**src/rtl/reprodutor_jogadas_pkg.sv**
```systemverilog
// Shared definitions for the move replayer: FSM state encoding and the
// default display timing (cycles lit / cycles blank per move).
package reprodutor_jogadas_pkg;

    localparam int DEF_N    = 6;
    localparam int DEF_M    = 32;
    localparam int DEF_TON  = 50000000;
    localparam int DEF_TOFF = 25000000;

    typedef enum logic [1:0] {
        OCIOSO = 2'b00,
        ACENDE = 2'b01,
        APAGA  = 2'b10,
        FIM    = 2'b11
    } estado_t;

endpackage

```
**src/rtl/reprodutor_jogadas_if.sv**
```systemverilog
// Handshake bundle between the replay controller and its user: start
// request and move count in, memory address and display status out.
interface reprodutor_jogadas_if
    import reprodutor_jogadas_pkg::*;
#(
    parameter int N = DEF_N
);

    logic         iniciar;
    logic [N-1:0] limite;
    logic [N-1:0] endereco;
    logic         mostra;
    logic         ocupado;
    logic         pronto;

    modport master (
        output iniciar,
        output limite,
        input  endereco,
        input  mostra,
        input  ocupado,
        input  pronto
    );

    modport slave (
        input  iniciar,
        input  limite,
        output endereco,
        output mostra,
        output ocupado,
        output pronto
    );

endinterface

```
**src/rtl/reprodutor_jogadas_temporizador.sv**
```systemverilog
// Phase timer: counts enabled cycles from zero and flags the last cycle of
// a T-cycle window. Saturates at T-1 so it can never wrap.
module temporizador
    import reprodutor_jogadas_pkg::*;
#(
    parameter int T = 1
) (
    input  logic clock,
    input  logic rst_n,
    input  logic zera,
    input  logic conta,
    output logic fim
);

    localparam int W = (T > 1) ? $clog2(T) : 1;
    localparam logic [W-1:0] ULTIMO = W'(T - 1);

    logic [W-1:0] valor_q;
    logic [W-1:0] valor_d;

    // Next count: clear has priority, otherwise advance until the last cycle.
    always_comb begin
        valor_d = valor_q;
        if (zera) begin
            valor_d = '0;
        end else if (conta && (valor_q != ULTIMO)) begin
            valor_d = valor_q + W'(1);
        end
    end

    // Count register.
    always_ff @(posedge clock or negedge rst_n) begin
        if (!rst_n) begin
            valor_q <= '0;
        end else begin
            valor_q <= valor_d;
        end
    end

    assign fim = (valor_q == ULTIMO);

endmodule

```
**src/rtl/reprodutor_jogadas.sv**
```systemverilog
// Move replayer: on a start request, steps the sequence memory address from
// 0 up to the latched move count, lighting each move for TON cycles and
// blanking for TOFF cycles, then pulses pronto once.
module reprodutor_jogadas
    import reprodutor_jogadas_pkg::*;
#(
    parameter int N    = DEF_N,
    parameter int M    = DEF_M,
    parameter int TON  = DEF_TON,
    parameter int TOFF = DEF_TOFF
) (
    input  logic                  clock,
    input  logic                  rst_n,
    reprodutor_jogadas_if.slave   bus
);

    localparam logic [N-1:0] M_N = N'(M);

    estado_t      estado_q;
    estado_t      estado_d;
    logic [N-1:0] endereco_q;
    logic [N-1:0] endereco_d;
    logic [N-1:0] limite_reg_q;
    logic [N-1:0] limite_reg_d;

    logic         fim_acende;
    logic         fim_apaga;
    logic         zera_acende;
    logic         zera_apaga;
    logic         conta_acende;
    logic         conta_apaga;

    // Each phase has its own timer sized to its own length; a timer is held
    // at zero outside its phase and on its final cycle, so every phase
    // entry starts from a cleared count.
    assign conta_acende = (estado_q == ACENDE);
    assign conta_apaga  = (estado_q == APAGA);
    assign zera_acende  = !conta_acende || fim_acende;
    assign zera_apaga   = !conta_apaga  || fim_apaga;

    temporizador #(.T(TON)) u_tempo_acende (
        .clock (clock),
        .rst_n (rst_n),
        .zera  (zera_acende),
        .conta (conta_acende),
        .fim   (fim_acende)
    );

    temporizador #(.T(TOFF)) u_tempo_apaga (
        .clock (clock),
        .rst_n (rst_n),
        .zera  (zera_apaga),
        .conta (conta_apaga),
        .fim   (fim_apaga)
    );

    // Next-state, address and latched-limit logic for the replay sequence.
    always_comb begin
        estado_d     = estado_q;
        endereco_d   = endereco_q;
        limite_reg_d = limite_reg_q;
        unique case (estado_q)
            OCIOSO: begin
                if (bus.iniciar) begin
                    limite_reg_d = (bus.limite > M_N) ? M_N : bus.limite;
                    endereco_d   = '0;
                    estado_d     = ACENDE;
                end
            end
            ACENDE: begin
                if (fim_acende) begin
                    estado_d = APAGA;
                end
            end
            APAGA: begin
                if (fim_apaga) begin
                    if (endereco_q == limite_reg_q) begin
                        estado_d = FIM;
                    end else begin
                        endereco_d = endereco_q + N'(1);
                        estado_d   = ACENDE;
                    end
                end
            end
            FIM: begin
                estado_d = OCIOSO;
            end
            default: begin
                estado_d = OCIOSO;
            end
        endcase
    end

    // State, address and latched-limit registers.
    always_ff @(posedge clock or negedge rst_n) begin
        if (!rst_n) begin
            estado_q     <= OCIOSO;
            endereco_q   <= '0;
            limite_reg_q <= '0;
        end else begin
            estado_q     <= estado_d;
            endereco_q   <= endereco_d;
            limite_reg_q <= limite_reg_d;
        end
    end

    assign bus.endereco = endereco_q;
    assign bus.mostra   = (estado_q == ACENDE);
    assign bus.ocupado  = (estado_q != OCIOSO);
    assign bus.pronto   = (estado_q == FIM);

endmodule

```
**src/flat_wrapper.sv**
```systemverilog
// flat-port wrapper written by rule: the top's interface ports become plain ports
module reprodutor_jogadas_flat import reprodutor_jogadas_pkg::*;
#(
    parameter int N    = DEF_N,
    parameter int M    = DEF_M,
    parameter int TON  = DEF_TON,
    parameter int TOFF = DEF_TOFF
)
  (clock, rst_n, bus_iniciar, bus_limite, bus_endereco, bus_mostra, bus_ocupado, bus_pronto);
  reprodutor_jogadas_if #(.N(N)) bus_i ();
  input  logic clock;
  input  logic rst_n;
  input wire logic [$bits(bus_i.iniciar)-1:0] bus_iniciar;
  input wire logic [$bits(bus_i.limite)-1:0] bus_limite;
  output wire logic [$bits(bus_i.endereco)-1:0] bus_endereco;
  output wire logic [$bits(bus_i.mostra)-1:0] bus_mostra;
  output wire logic [$bits(bus_i.ocupado)-1:0] bus_ocupado;
  output wire logic [$bits(bus_i.pronto)-1:0] bus_pronto;
  assign bus_i.iniciar = bus_iniciar;
  assign bus_i.limite = bus_limite;
  assign bus_endereco = bus_i.endereco;
  assign bus_mostra = bus_i.mostra;
  assign bus_ocupado = bus_i.ocupado;
  assign bus_pronto = bus_i.pronto;
  reprodutor_jogadas #(.N(N), .M(M), .TON(TON), .TOFF(TOFF)) u_core (.clock(clock), .rst_n(rst_n), .bus(bus_i));
endmodule
```
**config.mk**
```make
export PLATFORM = asap7
export DESIGN_NAME = reprodutor_jogadas_flat
export DESIGN_NICKNAME = d
export VERILOG_FILES = /design/src/rtl/reprodutor_jogadas_pkg.sv /design/src/rtl/reprodutor_jogadas_if.sv /design/src/rtl/reprodutor_jogadas_temporizador.sv /design/src/rtl/reprodutor_jogadas.sv /design/src/flat_wrapper.sv
export SDC_FILE = /design/constraint.sdc
export NUM_CORES = 1
export LEC_CHECK = 0
export CORE_AREA = 1 1 12.4 12.6
export CORNER = TC
export CTS_CLUSTER_DIAMETER = 25
export DETAILED_ROUTE_END_ITERATION = 8
export DIE_AREA = 0 0 13.4 13.6
export DONT_BUFFER_PORTS = 1
export GPL_TIMING_DRIVEN = 1
export PLACE_DENSITY = 0.58
export SLEW_MARGIN = 20
export SYNTH_ARGS = -nofsm -noshare
export SYNTH_HDL_FRONTEND = slang
export SYNTH_SLANG_ARGS = --single-unit
```
**constraint.sdc**
```tcl
# times in ps, capacitances in fF
create_clock -name clock -period 420 [get_ports clock]
set_clock_uncertainty 10 [all_clocks]
set_input_delay 84 -clock clock [delete_from_list [all_inputs] [get_ports clock]]
set_output_delay 84 -clock clock [all_outputs]
set_load 1 [all_outputs]
```
**asap7_excerpts/config.mk**
```make
# Some lines of asap7/config.mk
# A value set with ?= is a default, which the design's own settings replace.
export DONT_USE_CELLS          = *x1p*_ASAP7* *xp*_ASAP7*
export DONT_USE_CELLS          += SDF* ICG*
export PLACE_DENSITY ?= 0.60
export MIN_ROUTING_LAYER       ?= M2
export MIN_CLK_ROUTING_LAYER   ?= M4
export MAX_ROUTING_LAYER       ?= M7
```
**asap7_excerpts/tech.lef**
```lef
# Some lines of asap7/lef/asap7_tech_1x_201209.lef
LAYER M2
  TYPE ROUTING ;
  DIRECTION HORIZONTAL ;
  WIDTH 0.018 ;
  PITCH 0.045 0.036 ;
END M2
LAYER M3
  TYPE ROUTING ;
  DIRECTION VERTICAL ;
  PITCH 0.036 ;
  WIDTH 0.018 ;
END M3
LAYER M4
  TYPE ROUTING ;
  DIRECTION HORIZONTAL ;
  PITCH 0.048 ;
  WIDTH 0.024 ;
END M4
LAYER M5
  TYPE ROUTING ;
  DIRECTION VERTICAL ;
  PITCH 0.048 ;
  WIDTH 0.024 ;
END M5
LAYER M6
  TYPE ROUTING ;
  DIRECTION HORIZONTAL ;
  PITCH 0.064 ;
  WIDTH 0.032 ;
END M6
LAYER M7
  TYPE ROUTING ;
  DIRECTION VERTICAL ;
  PITCH 0.064 ;
  WIDTH 0.032 ;
  TYPE ROUTING ;
  DIRECTION VERTICAL ;
END M7
# Some lines of asap7/lef/asap7sc7p5t_28_R_1x_220121a.lef
SITE asap7sc7p5t
  CLASS CORE ;
  SIZE 0.054 BY 0.270 ;
END asap7sc7p5t
```
**asap7_excerpts/setRC.tcl**
```tcl
# Some lines of asap7/setRC.tcl
# Resistance in kohm and capacitance in fF, per um of wire. Final timing uses extracted values instead.
set_layer_rc -layer M2 -resistance 4.62311E-02 -capacitance 1.84542E-01
set_layer_rc -layer M3 -resistance 3.63251E-02 -capacitance 1.53955E-01
set_layer_rc -layer M4 -resistance 2.03083E-02 -capacitance 1.89434E-01
set_layer_rc -layer M5 -resistance 1.93005E-02 -capacitance 1.71593E-01
set_layer_rc -layer M6 -resistance 1.18619E-02 -capacitance 1.76146E-01
set_layer_rc -layer M7 -resistance 1.25311E-02 -capacitance 1.47030E-01
set_wire_rc -signal -resistance 3.23151E-02 -capacitance 1.73323E-01
set_wire_rc -clock -resistance 5.13971E-02 -capacitance 1.44549E-01
```
**asap7_excerpts/cells.lib**
```liberty
/* An excerpt, not the whole library; the values are those that the flow read. It holds, for a
   selection of cell families, the type with the most instances after synthesis of run 1. It also
   covers part of the worst setup path after layout of run 1. Delay tables are given for some arcs
   of that path, cut to the rows and columns near its slews and loads. Units and nominal conditions,
   the same in each file, are given once. Everything else is left out. */
/* asap7/lib/NLDM/asap7sc7p5t_AO_RVT_TT_nldm_211120.lib.gz */
library (asap7sc7p5t_AO_RVT_TT_nldm_211120) {
  delay_model : table_lookup;
  capacitive_load_unit (1,ff);
  leakage_power_unit : "1pW";
  time_unit : "1ps";
  voltage_unit : "1V";
  nom_temperature : 25;
  nom_voltage : 0.7;
  operating_conditions (PVT_0P7V_25C) {
    process : 1;
    temperature : 25;
    voltage : 0.7;
  }
  lu_table_template (delay_template_7x7_x1) {
    variable_1 : input_net_transition;
    variable_2 : total_output_net_capacitance;
  }
  cell (AOI21x1_ASAP7_75t_R) {
    area : 0.11664;
    pin (Y) {
      direction : output;
      function : "(!A1 * !B) + (!A2 * !B)";
      timing () {
        related_pin : "A2";
        timing_sense : negative_unate;
        timing_type : combinational;
        cell_rise (delay_template_7x7_x1) {
          index_1 ("20, 40, 80");
          index_2 ("0.36, 0.72");
          values ( \
            "12.4691, 14.1163", \
            "15.6743, 17.6764", \
            "20.0445, 22.7222" \
          );
        }
      }
    }
    pin (A1) {
      direction : input;
      capacitance : 1.11252;
    }
    pin (A2) {
      direction : input;
      capacitance : 0.963289;
    }
    pin (B) {
      direction : input;
      capacitance : 1.13437;
    }
  }
}
/* asap7/lib/NLDM/asap7sc7p5t_OA_RVT_TT_nldm_211120.lib.gz */
library (asap7sc7p5t_OA_RVT_TT_nldm_211120) {
  cell (OAI21x1_ASAP7_75t_R) {
    area : 0.11664;
    leakage_power () {
      value : 140.085;
    }
    pin (Y) {
      direction : output;
      function : "(!A1 * !A2) + (!B)";
    }
    pin (A1) {
      direction : input;
      capacitance : 1.1124;
    }
    pin (A2) {
      direction : input;
      capacitance : 0.952497;
    }
    pin (B) {
      direction : input;
      capacitance : 1.25069;
    }
  }
}
/* asap7/lib/NLDM/asap7sc7p5t_SEQ_RVT_TT_nldm_220123.lib */
library (asap7sc7p5t_SEQ_RVT_TT_nldm_220123) {
  lu_table_template (delay_template_7x7) {
    variable_1 : input_net_transition;
    variable_2 : total_output_net_capacitance;
  }
  cell (DFFASRHQNx1_ASAP7_75t_R) {
    area : 0.37908;
    leakage_power () {
      value : 288.555;
    }
    pin (QN) {
      direction : output;
      function : "IQN";
      timing () {
        related_pin : "CLK";
        timing_sense : non_unate;
        timing_type : rising_edge;
        cell_fall (delay_template_7x7) {
          index_1 ("10, 20");
          index_2 ("2.88, 5.76");
          values ( \
            "68.9454, 82.3745", \
            "72.3062, 85.7377" \
          );
        }
      }
    }
    pin (CLK) {
      direction : input;
      capacitance : 0.462899;
    }
    pin (D) {
      direction : input;
      capacitance : 0.561679;
    }
    pin (RESETN) {
      direction : input;
      capacitance : 0.73979;
    }
    pin (SETN) {
      direction : input;
      capacitance : 1.07945;
    }
    ff (IQN,IQNN) {
      clear : "!SETN";
      clocked_on : "CLK";
      next_state : "!D";
      preset : "!RESETN";
    }
  }
}
/* asap7/lib/NLDM/asap7sc7p5t_SIMPLE_RVT_TT_nldm_211120.lib.gz */
library (asap7sc7p5t_SIMPLE_RVT_TT_nldm_211120) {
  lu_table_template (delay_template_7x7_x1) {
    variable_1 : input_net_transition;
    variable_2 : total_output_net_capacitance;
  }
  cell (AND3x1_ASAP7_75t_R) {
    area : 0.08748;
    leakage_power () {
      value : 100.76;
    }
    pin (Y) {
      direction : output;
      function : "(A * B * C)";
    }
    pin (A) {
      direction : input;
      capacitance : 0.589755;
    }
    pin (B) {
      direction : input;
      capacitance : 0.553015;
    }
    pin (C) {
      direction : input;
      capacitance : 0.55229;
    }
  }
  cell (NAND2x1_ASAP7_75t_R) {
    area : 0.08748;
    leakage_power () {
      value : 91.2355;
    }
    pin (Y) {
      direction : output;
      function : "(!A) + (!B)";
    }
    pin (A) {
      direction : input;
      capacitance : 0.990183;
    }
    pin (B) {
      direction : input;
      capacitance : 0.990331;
    }
  }
  cell (OR3x1_ASAP7_75t_R) {
    area : 0.08748;
    leakage_power () {
      value : 98.7865;
    }
    pin (Y) {
      direction : output;
      function : "(A) + (B) + (C)";
    }
    pin (A) {
      direction : input;
      capacitance : 0.591509;
    }
    pin (B) {
      direction : input;
      capacitance : 0.553062;
    }
    pin (C) {
      direction : input;
      capacitance : 0.553348;
    }
  }
  cell (OR4x1_ASAP7_75t_R) {
    area : 0.10206;
    pin (Y) {
      direction : output;
      function : "(A) + (B) + (C) + (D)";
      timing () {
        related_pin : "C";
        timing_sense : positive_unate;
        timing_type : combinational;
        cell_fall (delay_template_7x7_x1) {
          index_1 ("10, 20, 40");
          index_2 ("2.88, 5.76, 11.52");
          values ( \
            "47.6996, 58.7343, 78.4318", \
            "49.7185, 60.7637, 80.4681", \
            "53.553, 64.5761, 84.3151" \
          );
        }
      }
    }
    pin (A) {
      direction : input;
      capacitance : 0.596175;
    }
    pin (B) {
      direction : input;
      capacitance : 0.551855;
    }
    pin (C) {
      direction : input;
      capacitance : 0.547777;
    }
    pin (D) {
      direction : input;
      capacitance : 0.567232;
    }
  }
  cell (OR5x1_ASAP7_75t_R) {
    area : 0.11664;
    pin (Y) {
      direction : output;
      function : "(A) + (B) + (C) + (D) + (E)";
      timing () {
        related_pin : "E";
        timing_sense : positive_unate;
        timing_type : combinational;
        cell_fall (delay_template_7x7_x1) {
          index_1 ("40, 80");
          index_2 ("0.72, 1.44, 2.88, 5.76, 11.52");
          values ( \
            "51.6454, 56.1852, 63.4548, 75.3126, 95.836", \
            "56.4926, 61.1164, 68.4875, 80.4544, 101.062" \
          );
        }
      }
    }
    pin (A) {
      direction : input;
      capacitance : 0.516661;
    }
    pin (B) {
      direction : input;
      capacitance : 0.469667;
    }
    pin (C) {
      direction : input;
      capacitance : 0.468006;
    }
    pin (D) {
      direction : input;
      capacitance : 0.468636;
    }
    pin (E) {
      direction : input;
      capacitance : 0.505944;
    }
  }
}
```
# --- Use of the excerpt's cells after synthesis of run 1 ---
synth_cell_usage:
  columns: ["cell_type", "n", "total_area_um2"]
  rows:
  - ["DFFASRHQNx1", 65, 24.640]
  - ["AND3x1", 37, 3.237]
  - ["NAND2x1", 27, 2.362]
  - ["OR3x1", 26, 2.274]
  - ["OAI21x1", 25, 2.916]
  - ["OR4x1", 22, 2.245]
  - ["OR5x1", 15, 1.750]
  - ["AOI21x1", 2, 0.233]
  - ["other types (21)", 113, 10.979]
  - ["total", 332, 50.636]

# --- Cell delays on the worst setup path of the routed design of run 1 ---
# With extracted wires. A load is pins plus wire; the timer also models wire resistance, so a delay can differ from the table's value at that load.
layout_launch:
  path_kind: "register to register"
  launch_clk_at_ps: 60.9
layout_arcs:
  columns: ["cell_type", "arc", "edges", "wire_delay_in_ps", "input_transition_ps", "load_fF", "cell_delay_ps", "t_out_ps"]
  rows:
  - ["DFFASRHQNx1", "CLK -> QN", "rise -> fall", 0.0, 19.0, 3.79, 76.1, 137.0]
  - ["OR5x1", "B -> Y", "fall -> fall", 0.2, 45.3, 1.42, 53.2, 190.4]
  - ["OR4x1", "C -> Y", "fall -> fall", 0.2, 21.8, 5.99, 61.5, 252.1]
  - ["OR5x1", "E -> Y", "fall -> fall", 0.8, 51.2, 4.48, 71.2, 324.1]
  - ["OR5x1", "E -> Y", "fall -> fall", 0.5, 44.8, 1.62, 57.7, 382.2]
  - ["AOI21x1", "A2 -> Y", "fall -> rise", 0.1, 23.5, 0.63, 14.3, 396.7]
layout_capture:
  t_arrival_ps: 396.7
  required_time_ps: 454.1
  setup_slack_ps: 57.4

==> flow_summary.toml, run 1 <==
[detailed_routing]
m3_length_microns = 419
wl_per_cell_microns = 1.73
drtIter0Drc = 115
route.detailed.drc = 0
drt-pass1-iter-count = 4
antenna_left = 0
wirelength_microns = 846
vias_per_cell = 6.75
vias = 3295
wl_m4_microns = 55
drt-m2-wl_microns = 346

[timing]
tns_ps = 0
finalSetupViolCount = 0
fin_ws_ps = 57.4
max_slew_margin_pct = 60.8
fmaxAchievable_ghz = 2.76
max_slew.worst_pin.slew_ps = 126
hold_viol = 0
fin_crit_sh_pct = 86.3
period_minus_slack_ps = 363
rsz0062_at_grt = "false"
final_max_slew_viol_count = 0

[place]
dp_slack_ps = 55.5
placedCellCount = 471
io_buffers = 0
gp_congestion = 0.516
hpwl_microns = 600

[synth]
netlist_top_cells_area = "DFFASRHQNx1 49%, AND3x1 6.4%, OAI21x1 5.8%"
synth_cell_types = 29
yosys-top-cells-count = "65 x DFFASRHQNx1, 37 x AND3x1, 27 x NAND2x1"
ys_ff_latch = 65
yosysMostFrequentCell = "DFFASRHQNx1"
synth.avg_cell_area_sq_um = 0.153
synth_cells = 332
seq_area_frac_synth_pct = 48.7
synth_top_cell_area_share_pct = 48.7
synth_ff_type = "DFFASRHQNx1"
yosys.area.top_type = "DFFASRHQNx1"
async_flop_share_pct = 100
ys_warn_count = 1
syn_area_sq_um = 50.6

[setup_path]
cp_cell_sequence = "OR5x1, OR4x1, OR5x1, OR5x1, AOI21x1"
worstReg2RegStart = "u_core.u_tempo_apaga.valor_q[0]"
crit_fanout = 8
cp-startpoint = "u_core.u_tempo_apaga.valor_q[0]"
crit_top_cell = "OR5x1"
crit_slowest_cell = "DFFASRHQNx1"
critical_path_class = "reg2reg"
worstSetupStartpointType = "register"
endpoint_kind = "register"
slowest_delay_ps = 76
crit_arrival_ps = 397
required_ps = 454

[cells_and_area]
fin_cells = 488
fill_cells = 663
area_growth_pct = 13.6
layout.nets = 408
num_antenna_cells = 0
drive_gt1_share_pct = 18.8
multi_input_area_sq_um = 23.9
sequential_cell_area_sq_um = 24.6

[clock_network]
clock_sinks = 65
cts_tree = "built"
cts_made_buffers = 9
h-tree-depth = 3
cts.clk_slew.worst_paths_ps = 20
cts_setup_buffers = 0
clock_path_buffers = 2
cts_root_buf = "BUFx4"
clock_latency_ps = 63

[global_routing]
grt_pass1_wl_microns = 1430
grt_pass1_vias = 3108
grt_max_degree = 66
gr-total-overflow = 0
track_usage_pct = 6.14

[floorplan]
dieArea_sq_um = 182
num_rows = 42
start_util_pct = 39.4
core_sq_um = 129
ios = 18
die_w_microns = 13.4
die_h_microns = 13.6

[power_and_ir_drop]
power_density_mw_per_mm2 = 5930
p_total_uw = 341
leakagePower_nw = 37.6
irDropWorstVdd_uv = 1480

[job]
max-cap-violations = 0

[hold_path]
min_path_type = "in2async"

[status]
status = "completed"
## metrics by stage
stage          utilization (%)  hold WS (ps)  cell area, sq um
6_report                  44.7          13.3              57.5
4_1_cts                   44.7          11.1              57.5
3_3_place_gp              43.0          49.3              55.3
5_1_grt                   44.7          9.09              57.5
3_5_place_dp              43.0          49.8              55.3
2_1_floorplan                -          46.6              53.4
## worst paths after layout
path,to,slack [ps],cells after the start
max,u_core.u_tempo_apaga.valor_q[20],57,5
min,u_core.u_tempo_acende.valor_q[8],13,1
min in group clock,u_core.limite_reg_q[5],14,1
max in group asynchronous,u_core.limite_reg_q[4],340,1
min reg2reg,u_core.limite_reg_q[3],49,1
max reg2reg,u_core.u_tempo_apaga.valor_q[20],57,5
## worst max-delay path, delay by kind of cell, from the launching register on
family | cells | cell delay [ps]
AOI/OAI and AO/OA | 1 | 14
DFF | 1 | 76
and+or+nand+nor | 4 | 244
## kinds of logic (layout without fill, tap and decap cells)
group / Yosys count / count (layout) / share of synthesized area [%]
other: 1 / 65 / 0.0864
buffers and inverters: 34 / 42 / 4.00
xor gates and xnor gates: 16 / 16 / 5.07
and+or+nand+nor: 165 / 165 / 30.6
DFF: 65 / 65 / 48.7
AOI/OAI and AO/OA: 51 / 51 / 11.6
## metal layers
layer | vias to the layer above | GRT usage, % | part of all wire (%)
M7 | - | 0 | 0
M6 | 0 | 0 | 0
M5 | 0 | 2.31 | 2.8
M4 | 29 | 2.20 | 6.5
M3 | 128 | 12.1 | 50
M2 | 1878 | 13.5 | 41
M1 | 1260 | - | -
## layout by cell type, fill, tap and decap left out, types with 4 or more instances in the layout
master,Yosys,layout
AND2x2,17,17
AND3x1,37,37
AO21x1,9,9
BUFx3,0,7
BUFx4,0,9
BUFx8,0,5
DFFASRHQNx1,65,65
INVx1,18,18
NAND2x1,27,27
NOR2x1,6,6
OA211x2,5,5
OA21x2,4,4
OAI21x1,25,25
OR2x2,8,8
OR3x1,26,26
OR4x1,22,22
OR5x1,15,15
TIEHIx1,1,65
XNOR2x2,7,7
XOR2x2,9,9
## registers in the layout, summed over array words and instances, names as in the netlist
register / count
u_core.bus.endereco: 6
u_core.estado_q: 2
u_core.u_tempo_apaga.valor_q: 25
u_core.limite_reg_q: 6
u_core.u_tempo_acende.valor_q: 26
## report_power, final
part	switching, mW	internal (mW)	total [mW]
registers	0.0132	0.126	0.139
clock network	0.0625	0.0920	0.155
logic	0.0219	0.0252	0.0471
## layout make-up
| class | count | share of cell area [%] |
|---|---|---|
| clock buffers | 16 | 3.65 |
| multi-input cells | 232 | 41.6 |
| flip-flops and latches | 65 | 42.8 |
| tie cells | 65 | 4.94 |
| repair buffers | 8 | 1.37 |
| well taps | 84 | 4.26 |
| inverters | 18 | 1.37 |
## what timing repair did
action	4_1_cts	5_1_grt
endpoints found under the hold margin	65	0
hold buffers	1	0
endpoints found under the setup margin	0	0
No activity file was read; power rests on OpenSTA's default activity.
==> run 2: changes to the inputs <==
==> constraint.sdc (replaced) <==
# times in ps, capacitances in fF
create_clock -name clock -period 420 [get_ports clock]
set_clock_uncertainty 10 [all_clocks]
set_input_delay 42 -clock clock [delete_from_list [all_inputs] [get_ports clock]]
set_output_delay 42 -clock clock [all_outputs]
set_load 1 [all_outputs]
==> run 2 against run 1 <==
Net effect:
- first-iteration DRC count down 19%
- non-clock buffer count is 24 higher
- register-to-register slack hardly changed
- critical endpoint unchanged
- highest routed layer unchanged
==> flow_summary.toml, run 2 (synthesized netlist as in run 1, its figures left out) <==
[clock_network]
cts.clk_slew.worst_paths_ps = 21
cts_made_buffers = 9
clock_latency_ps = 63
cts_tree = "built"
clock_path_buffers = 2
clock_sinks = 65
h-tree-depth = 3
cts_root_buf = "BUFx4"

[cells_and_area]
largest_registers = "u_core.u_tempo_acende.valor_q (26), u_core.u_tempo_apaga.valor_q (25)"
top_register = "u_core.u_tempo_acende.valor_q"
final_cell_mix = "65 x DFFASRHQNx1, 65 x TIEHIx1, 37 x AND3x1"
num_antenna_cells = 0
drive_gt1_share_pct = 23.4
area_growth_pct = 17.9
fin_cells = 512
layout.nets = 432
largest_register_ffs = 26

[setup_path]
r2r_slack_ps = 58
crit_fanout = 8
required_ps = 454
endpoint_kind = "register"
critical_path_class = "reg2reg"
worstSetupStartpointType = "register"
crit_arrival_ps = 396

[floorplan]
ios = 18
core_sq_um = 129
start_util_pct = 39.4
die_h_microns = 13.6
dieArea_sq_um = 182
die_w_microns = 13.4
num_rows = 42

[detailed_routing]
drtIter0Drc = 93
vias = 3424
drt-m2-wl_microns = 348
wl_m4_microns = 62
vias_per_cell = 6.69
wirelength_microns = 867
wl_per_cell_microns = 1.69
route.detailed.drc = 0
antenna_left = 0
drt-pass1-iter-count = 3
m3_length_microns = 430

[global_routing]
track_usage_pct = 6.35
grt_max_degree = 59
grt_pass1_wl_microns = 1480
gr-total-overflow = 0
grt_pass1_vias = 3200

[timing]
fmaxAchievable_ghz = 2.76
tns_ps = 0
fin_ws_ps = 57.5
rsz0062_at_grt = "false"
fin_crit_sh_pct = 86.3
hold_viol = 0
finalSetupViolCount = 0
max_slew_margin_pct = 65.8
period_minus_slack_ps = 362
fin_hold_ws_ps = 7.96
max_slew.worst_pin.slew_ps = 109
final_max_slew_viol_count = 0

[place]
gp_congestion = 0.516
io_buffers = 0
hpwl_microns = 600
dp_slack_ps = 55.5
placedCellCount = 471

[status]
status = "completed"

[job]
max-cap-violations = 0

[hold_path]
min_path_type = "in2reg"

[power_and_ir_drop]
power_density_mw_per_mm2 = 5810
irDropWorstVdd_uv = 1580
leakagePower_nw = 40.3
## run 2: cell count changes in the layout (fill, tap and decap cells not counted), sizes merged
cell,before,now
BUF,24,48
## run 2: area by class of cell
type,count,area [sq um]
clock buffers,16,2.10
fillers,668,68.9
repair buffers,32,2.97
inverters,18,0.787
tie cells,65,2.84
flip-flops and latches,65,24.6
well taps,84,2.45
multi-input cells,232,23.9
## run 2: metal layers
layer / part of all wire (%) / vias up / global-route usage (%)
M4: 7.2 / 31 / 2.15
M5: 3.0 / 0 / 2.33
M1: - / 1308 / -
M6: 0 / 0 / 0
M3: 50 / 126 / 12.6
M2: 40 / 1959 / 14.0
M7: 0 / - / 0
## run 2: worst paths after layout
path / startpoint / to / depth (start not counted)
setup / recovery: u_core.u_tempo_apaga.valor_q[0] / u_core.u_tempo_apaga.valor_q[20] / 5
hold / removal: bus_iniciar / u_core.estado_q[0] / 4
setup reg to reg: u_core.u_tempo_apaga.valor_q[0] / u_core.u_tempo_apaga.valor_q[20] / 5
hold reg to reg: u_core.limite_reg_q[3] / u_core.limite_reg_q[3] / 1
max in group asynchronous: rst_n / u_core.bus.endereco[0] / 6
min in group asynchronous: rst_n / u_core.u_tempo_apaga.valor_q[24] / 4
## run 2: where the power goes
| group | switching, mW | total [mW] | internal (mW) |
|---|---|---|---|
| sequential | 0.0132 | 0.139 | 0.126 |
| combinational | 0.0235 | 0.0531 | 0.0295 |
| clock | 0.0623 | 0.154 | 0.0920 |
| total | 0.0990 | 0.347 | 0.248 |
## run 2: critical path, stage by stage, from the launching register on
cell and delay [ps]:
DFFASRHQNx1 76, OR5x1 53, OR4x1 61, OR5x1 71, OR5x1 58, AOI21x1 14
## run 2: repair_timing
item / in CTS / in global routing
endpoints found under the hold margin: 72 / 0
hold buffers: 23 / 0
setup buffers: 0 / 0
## run 2: through the flow
step / area, sq um / total power, mW / utilization (%)
after CTS: 59.1 / 0.349 / 46.0
after global routing: 59.7 / 0.361 / 46.4
after detailed placement: 55.3 / 0.186 / 43.0
after floorplan: 53.4 / 0.181 / -
after global placement: 55.3 / 0.185 / 43.0
final: 59.7 / 0.347 / 46.4
==> run 3: changes to the inputs <==
--- a/config.mk
+++ b/config.mk
@@ -5,15 +5,17 @@
 export SDC_FILE = /design/constraint.sdc
 export NUM_CORES = 1
 export LEC_CHECK = 0
-export CORE_AREA = 1 1 12.4 12.6
+export CORE_AREA = 1 1 13 13.2
 export CORNER = TC
 export CTS_CLUSTER_DIAMETER = 25
 export DETAILED_ROUTE_END_ITERATION = 8
-export DIE_AREA = 0 0 13.4 13.6
+export DIE_AREA = 0 0 14 14.2
 export DONT_BUFFER_PORTS = 1
 export GPL_TIMING_DRIVEN = 1
 export PLACE_DENSITY = 0.58
 export SLEW_MARGIN = 20
 export SYNTH_ARGS = -nofsm -noshare
 export SYNTH_HDL_FRONTEND = slang
+export SYNTH_HIERARCHICAL = 1
+export SYNTH_MINIMUM_KEEP_SIZE = 0
 export SYNTH_SLANG_ARGS = --single-unit
==> run 3 against run 2 <==
Net effect:
- critical path depth is 4 higher
- sequential cell count stayed put
- utilization is 1.6 points lower
- clock power is 16% lower
- sequential power is 22% lower
- combinational power is 79% lower
- wire length is 20% higher
- worst setup slack worse by 12 ps
- critical path type unchanged
- critical endpoint is now u_core/bus.endereco[5]
- highest routed layer unchanged
==> flow_summary.toml, run 3 <==
[detailed_routing]
antenna_left = 0
vias = 3932
vias_per_cell = 7.05
wirelength_microns = 1040
wl_per_cell_microns = 1.86
route.detailed.drc = 0
drtIter0Drc = 85
drt-pass1-iter-count = 4

[synth]
yosysMostFrequentCell = "DFFASRHQNx1"
yosys.area.top_type = "DFFASRHQNx1"
yosys-top-cells-count = "65 x DFFASRHQNx1, 40 x INVx1, 34 x OR3x1"
netlist_top_cells_area = "DFFASRHQNx1 44%, OAI21x1 5.6%, OR3x1 5.3%"
synth_cells = 382
syn_area_sq_um = 56.0
async_flop_share_pct = 100
synth_cell_types = 39
synth.avg_cell_area_sq_um = 0.147
ys_warn_count = 35
synth_top_cell_area_share_pct = 44.0
seq_area_frac_synth_pct = 44.0
ys_ff_latch = 65
synth_ff_type = "DFFASRHQNx1"

[clock_network]
cts_root_buf = "BUFx4"
cts_made_buffers = 9
clock_latency_ps = 62
cts_tree = "built"
clock_path_buffers = 2
clock_sinks = 65
cts.clk_slew.worst_paths_ps = 20
h-tree-depth = 3

[setup_path]
r2r-end = "u_core/bus.endereco[5]"
endpoint_kind = "register"
critical_path_class = "reg2reg"
r2r_slack_ps = 46
reg2regPathDepth = 9
worstSetupStartpointType = "register"
worstReg2RegStart = "u_core/u_tempo_apaga/valor_q[12]"
crit_arrival_ps = 412
cp-startpoint = "u_core/u_tempo_apaga/valor_q[12]"
required_ps = 458
crit_fanout = 8
endpoint = "u_core/bus.endereco[5]"

[timing]
period_minus_slack_ps = 374
fmaxAchievable_ghz = 2.67
max_slew_margin_pct = 52.4
max_slew.worst_pin.slew_ps = 152
final_max_slew_viol_count = 0
hold_viol = 0
fin_ws_ps = 45.8
rsz0062_at_grt = "false"
fin_crit_sh_pct = 89.1
tns_ps = 0
finalSetupViolCount = 0

[cells_and_area]
drive_gt1_share_pct = 21.3
area_growth_pct = 13.5
fill_cells = 706
top_register = "u_core/u_tempo_acende/valor_q"
layout.nets = 476
fin_util_pct = 44.9
num_antenna_cells = 0
largest_registers = "u_core/u_tempo_acende/valor_q (26), u_core/u_tempo_apaga/valor_q (25)"
largest_register_ffs = 26
final_cell_mix = "65 x DFFASRHQNx1, 65 x TIEHIx1, 40 x INVx1"

[place]
gp_congestion = 0.546
io_buffers = 0
dp_slack_ps = 48.4
hpwl_microns = 724

[global_routing]
grt_max_degree = 34
grt_pass1_wl_microns = 1710
track_usage_pct = 6.69
grt_pass1_vias = 3583
gr-total-overflow = 0

[power_and_ir_drop]
p_sw_uw = 71.6
p_total_uw = 249
seqPwrFrac_pct = 43.7
switching_share_pct = 28.8
leakagePower_nw = 46.7
p_int_uw = 177
p_comb_share_pct = 4.6
clockPowerShare_pct = 51.7
power_density_mw_per_mm2 = 3910
irDropWorstVdd_uv = 1890

[hold_path]
min_path_type = "in2async"

[floorplan]
dieArea_sq_um = 199
num_rows = 44
core_sq_um = 142
ios = 18
die_w_microns = 14
start_util_pct = 39.5
die_h_microns = 14.2

[status]
status = "completed"

[job]
max-cap-violations = 0
==> run 3: cell count changes in the layout (fill, tap and decap cells not counted), sizes merged, moves of 8 or more <==
| cell | before | now |
|---|---|---|
| INV | 18 | 43 |
| AOI21 | 2 | 11 |
| AND2 | 17 | 6 |
| AND3 | 38 | 18 |
| AO21 | 9 | 21 |
| OR3 | 26 | 38 |
| NAND2 | 27 | 10 |
| XOR2 | 9 | 1 |
| OA211 | 5 | 14 |
| NOR2 | 6 | 19 |
==> run 3: per-stage QoR <==
stage               cells  area (sq um)  hold WS (ps)
floorplan             444          58.7          10.8
global placement      523          60.3          14.7
detailed placement    523          60.3          14.7
CTS                   558          63.6          2.07
global route          558          63.6         0.440
finish                558          63.6          1.85
==> run 3: repair_timing <==
action                    CTS  global route
hold endpoints to repair   71             0
hold buffers               21             0
setup buffers               0             0
==> run 3: layer usage <==
metal / track usage, % / wire (microns)
M7: 0 / 0
M6: 0 / 0
M3: 13.5 / 525
M2: 15.2 / 415
M5: 1.42 / 29
M4: 2.55 / 68
==> run 3: worst max-delay path, stage by stage, from the launching register on <==
cell         delay, ps
DFFASRHQNx1         77
NOR3x1              21
AND5x1              51
NAND3x1             19
INVx1               16
INVx1               15
OA21x2              28
AOI211x1            52
AND5x1              52
AO21x2              18
==> run 3: kinds of logic (layout without fill, tap and decap cells) <==
group                     Yosys count  in the layout  share of synthesized area [%]
DFF                                65             65                           44.0
AOI/OAI and AO/OA                  94             94                           20.2
buffers and inverters              61             87                           6.64
xor gates and xnor gates            9              9                           2.65
and+or+nand+nor                   150            150                           26.3
other                               3             65                          0.234
==> run 3: worst min-delay path by stage <==
stage / startpoint / endpoint / slack (ps) / cells past startpoint
6_report: rst_n / u_core/u_tempo_acende/valor_q[6] / 2 / 3
5_1_grt: rst_n / u_core/u_tempo_acende/valor_q[6] / 0.4 / 3
4_1_cts: rst_n / u_core/u_tempo_apaga/valor_q[10] / 2 / 3
3_5_place_dp: rst_n / u_core/u_tempo_apaga/valor_q[22] / 15 / 0
3_3_place_gp: rst_n / u_core/u_tempo_apaga/valor_q[22] / 15 / 0
2_1_floorplan: rst_n / u_core/bus.endereco[0] / 11 / 0
==> run 3: area by class of cell <==
class / count / area [sq um] / share of cell area (%)
clock buffer: 12 / 1.47 / 2.32
sequential: 65 / 24.6 / 38.7
tap: 88 / 2.57 / 4.03
clock inverter: 2 / 0.146 / 0.229
inverter: 41 / 1.81 / 2.84
timing repair buffer: 32 / 2.60 / 4.08
multi-input combinational: 253 / 27.5 / 43.3
tie: 65 / 2.84 / 4.47
==> run 3: power by group through the flow <==
stage,Combinational (mW),Clock [mW],Sequential (mW)
6_report,0.0114,0.129,0.109
2_1_floorplan,0.00477,0,0.112
4_1_cts,0.0113,0.132,0.109
5_1_grt,0.0124,0.137,0.109
3_3_place_gp,0.00481,0,0.112
3_5_place_dp,0.00482,0,0.112
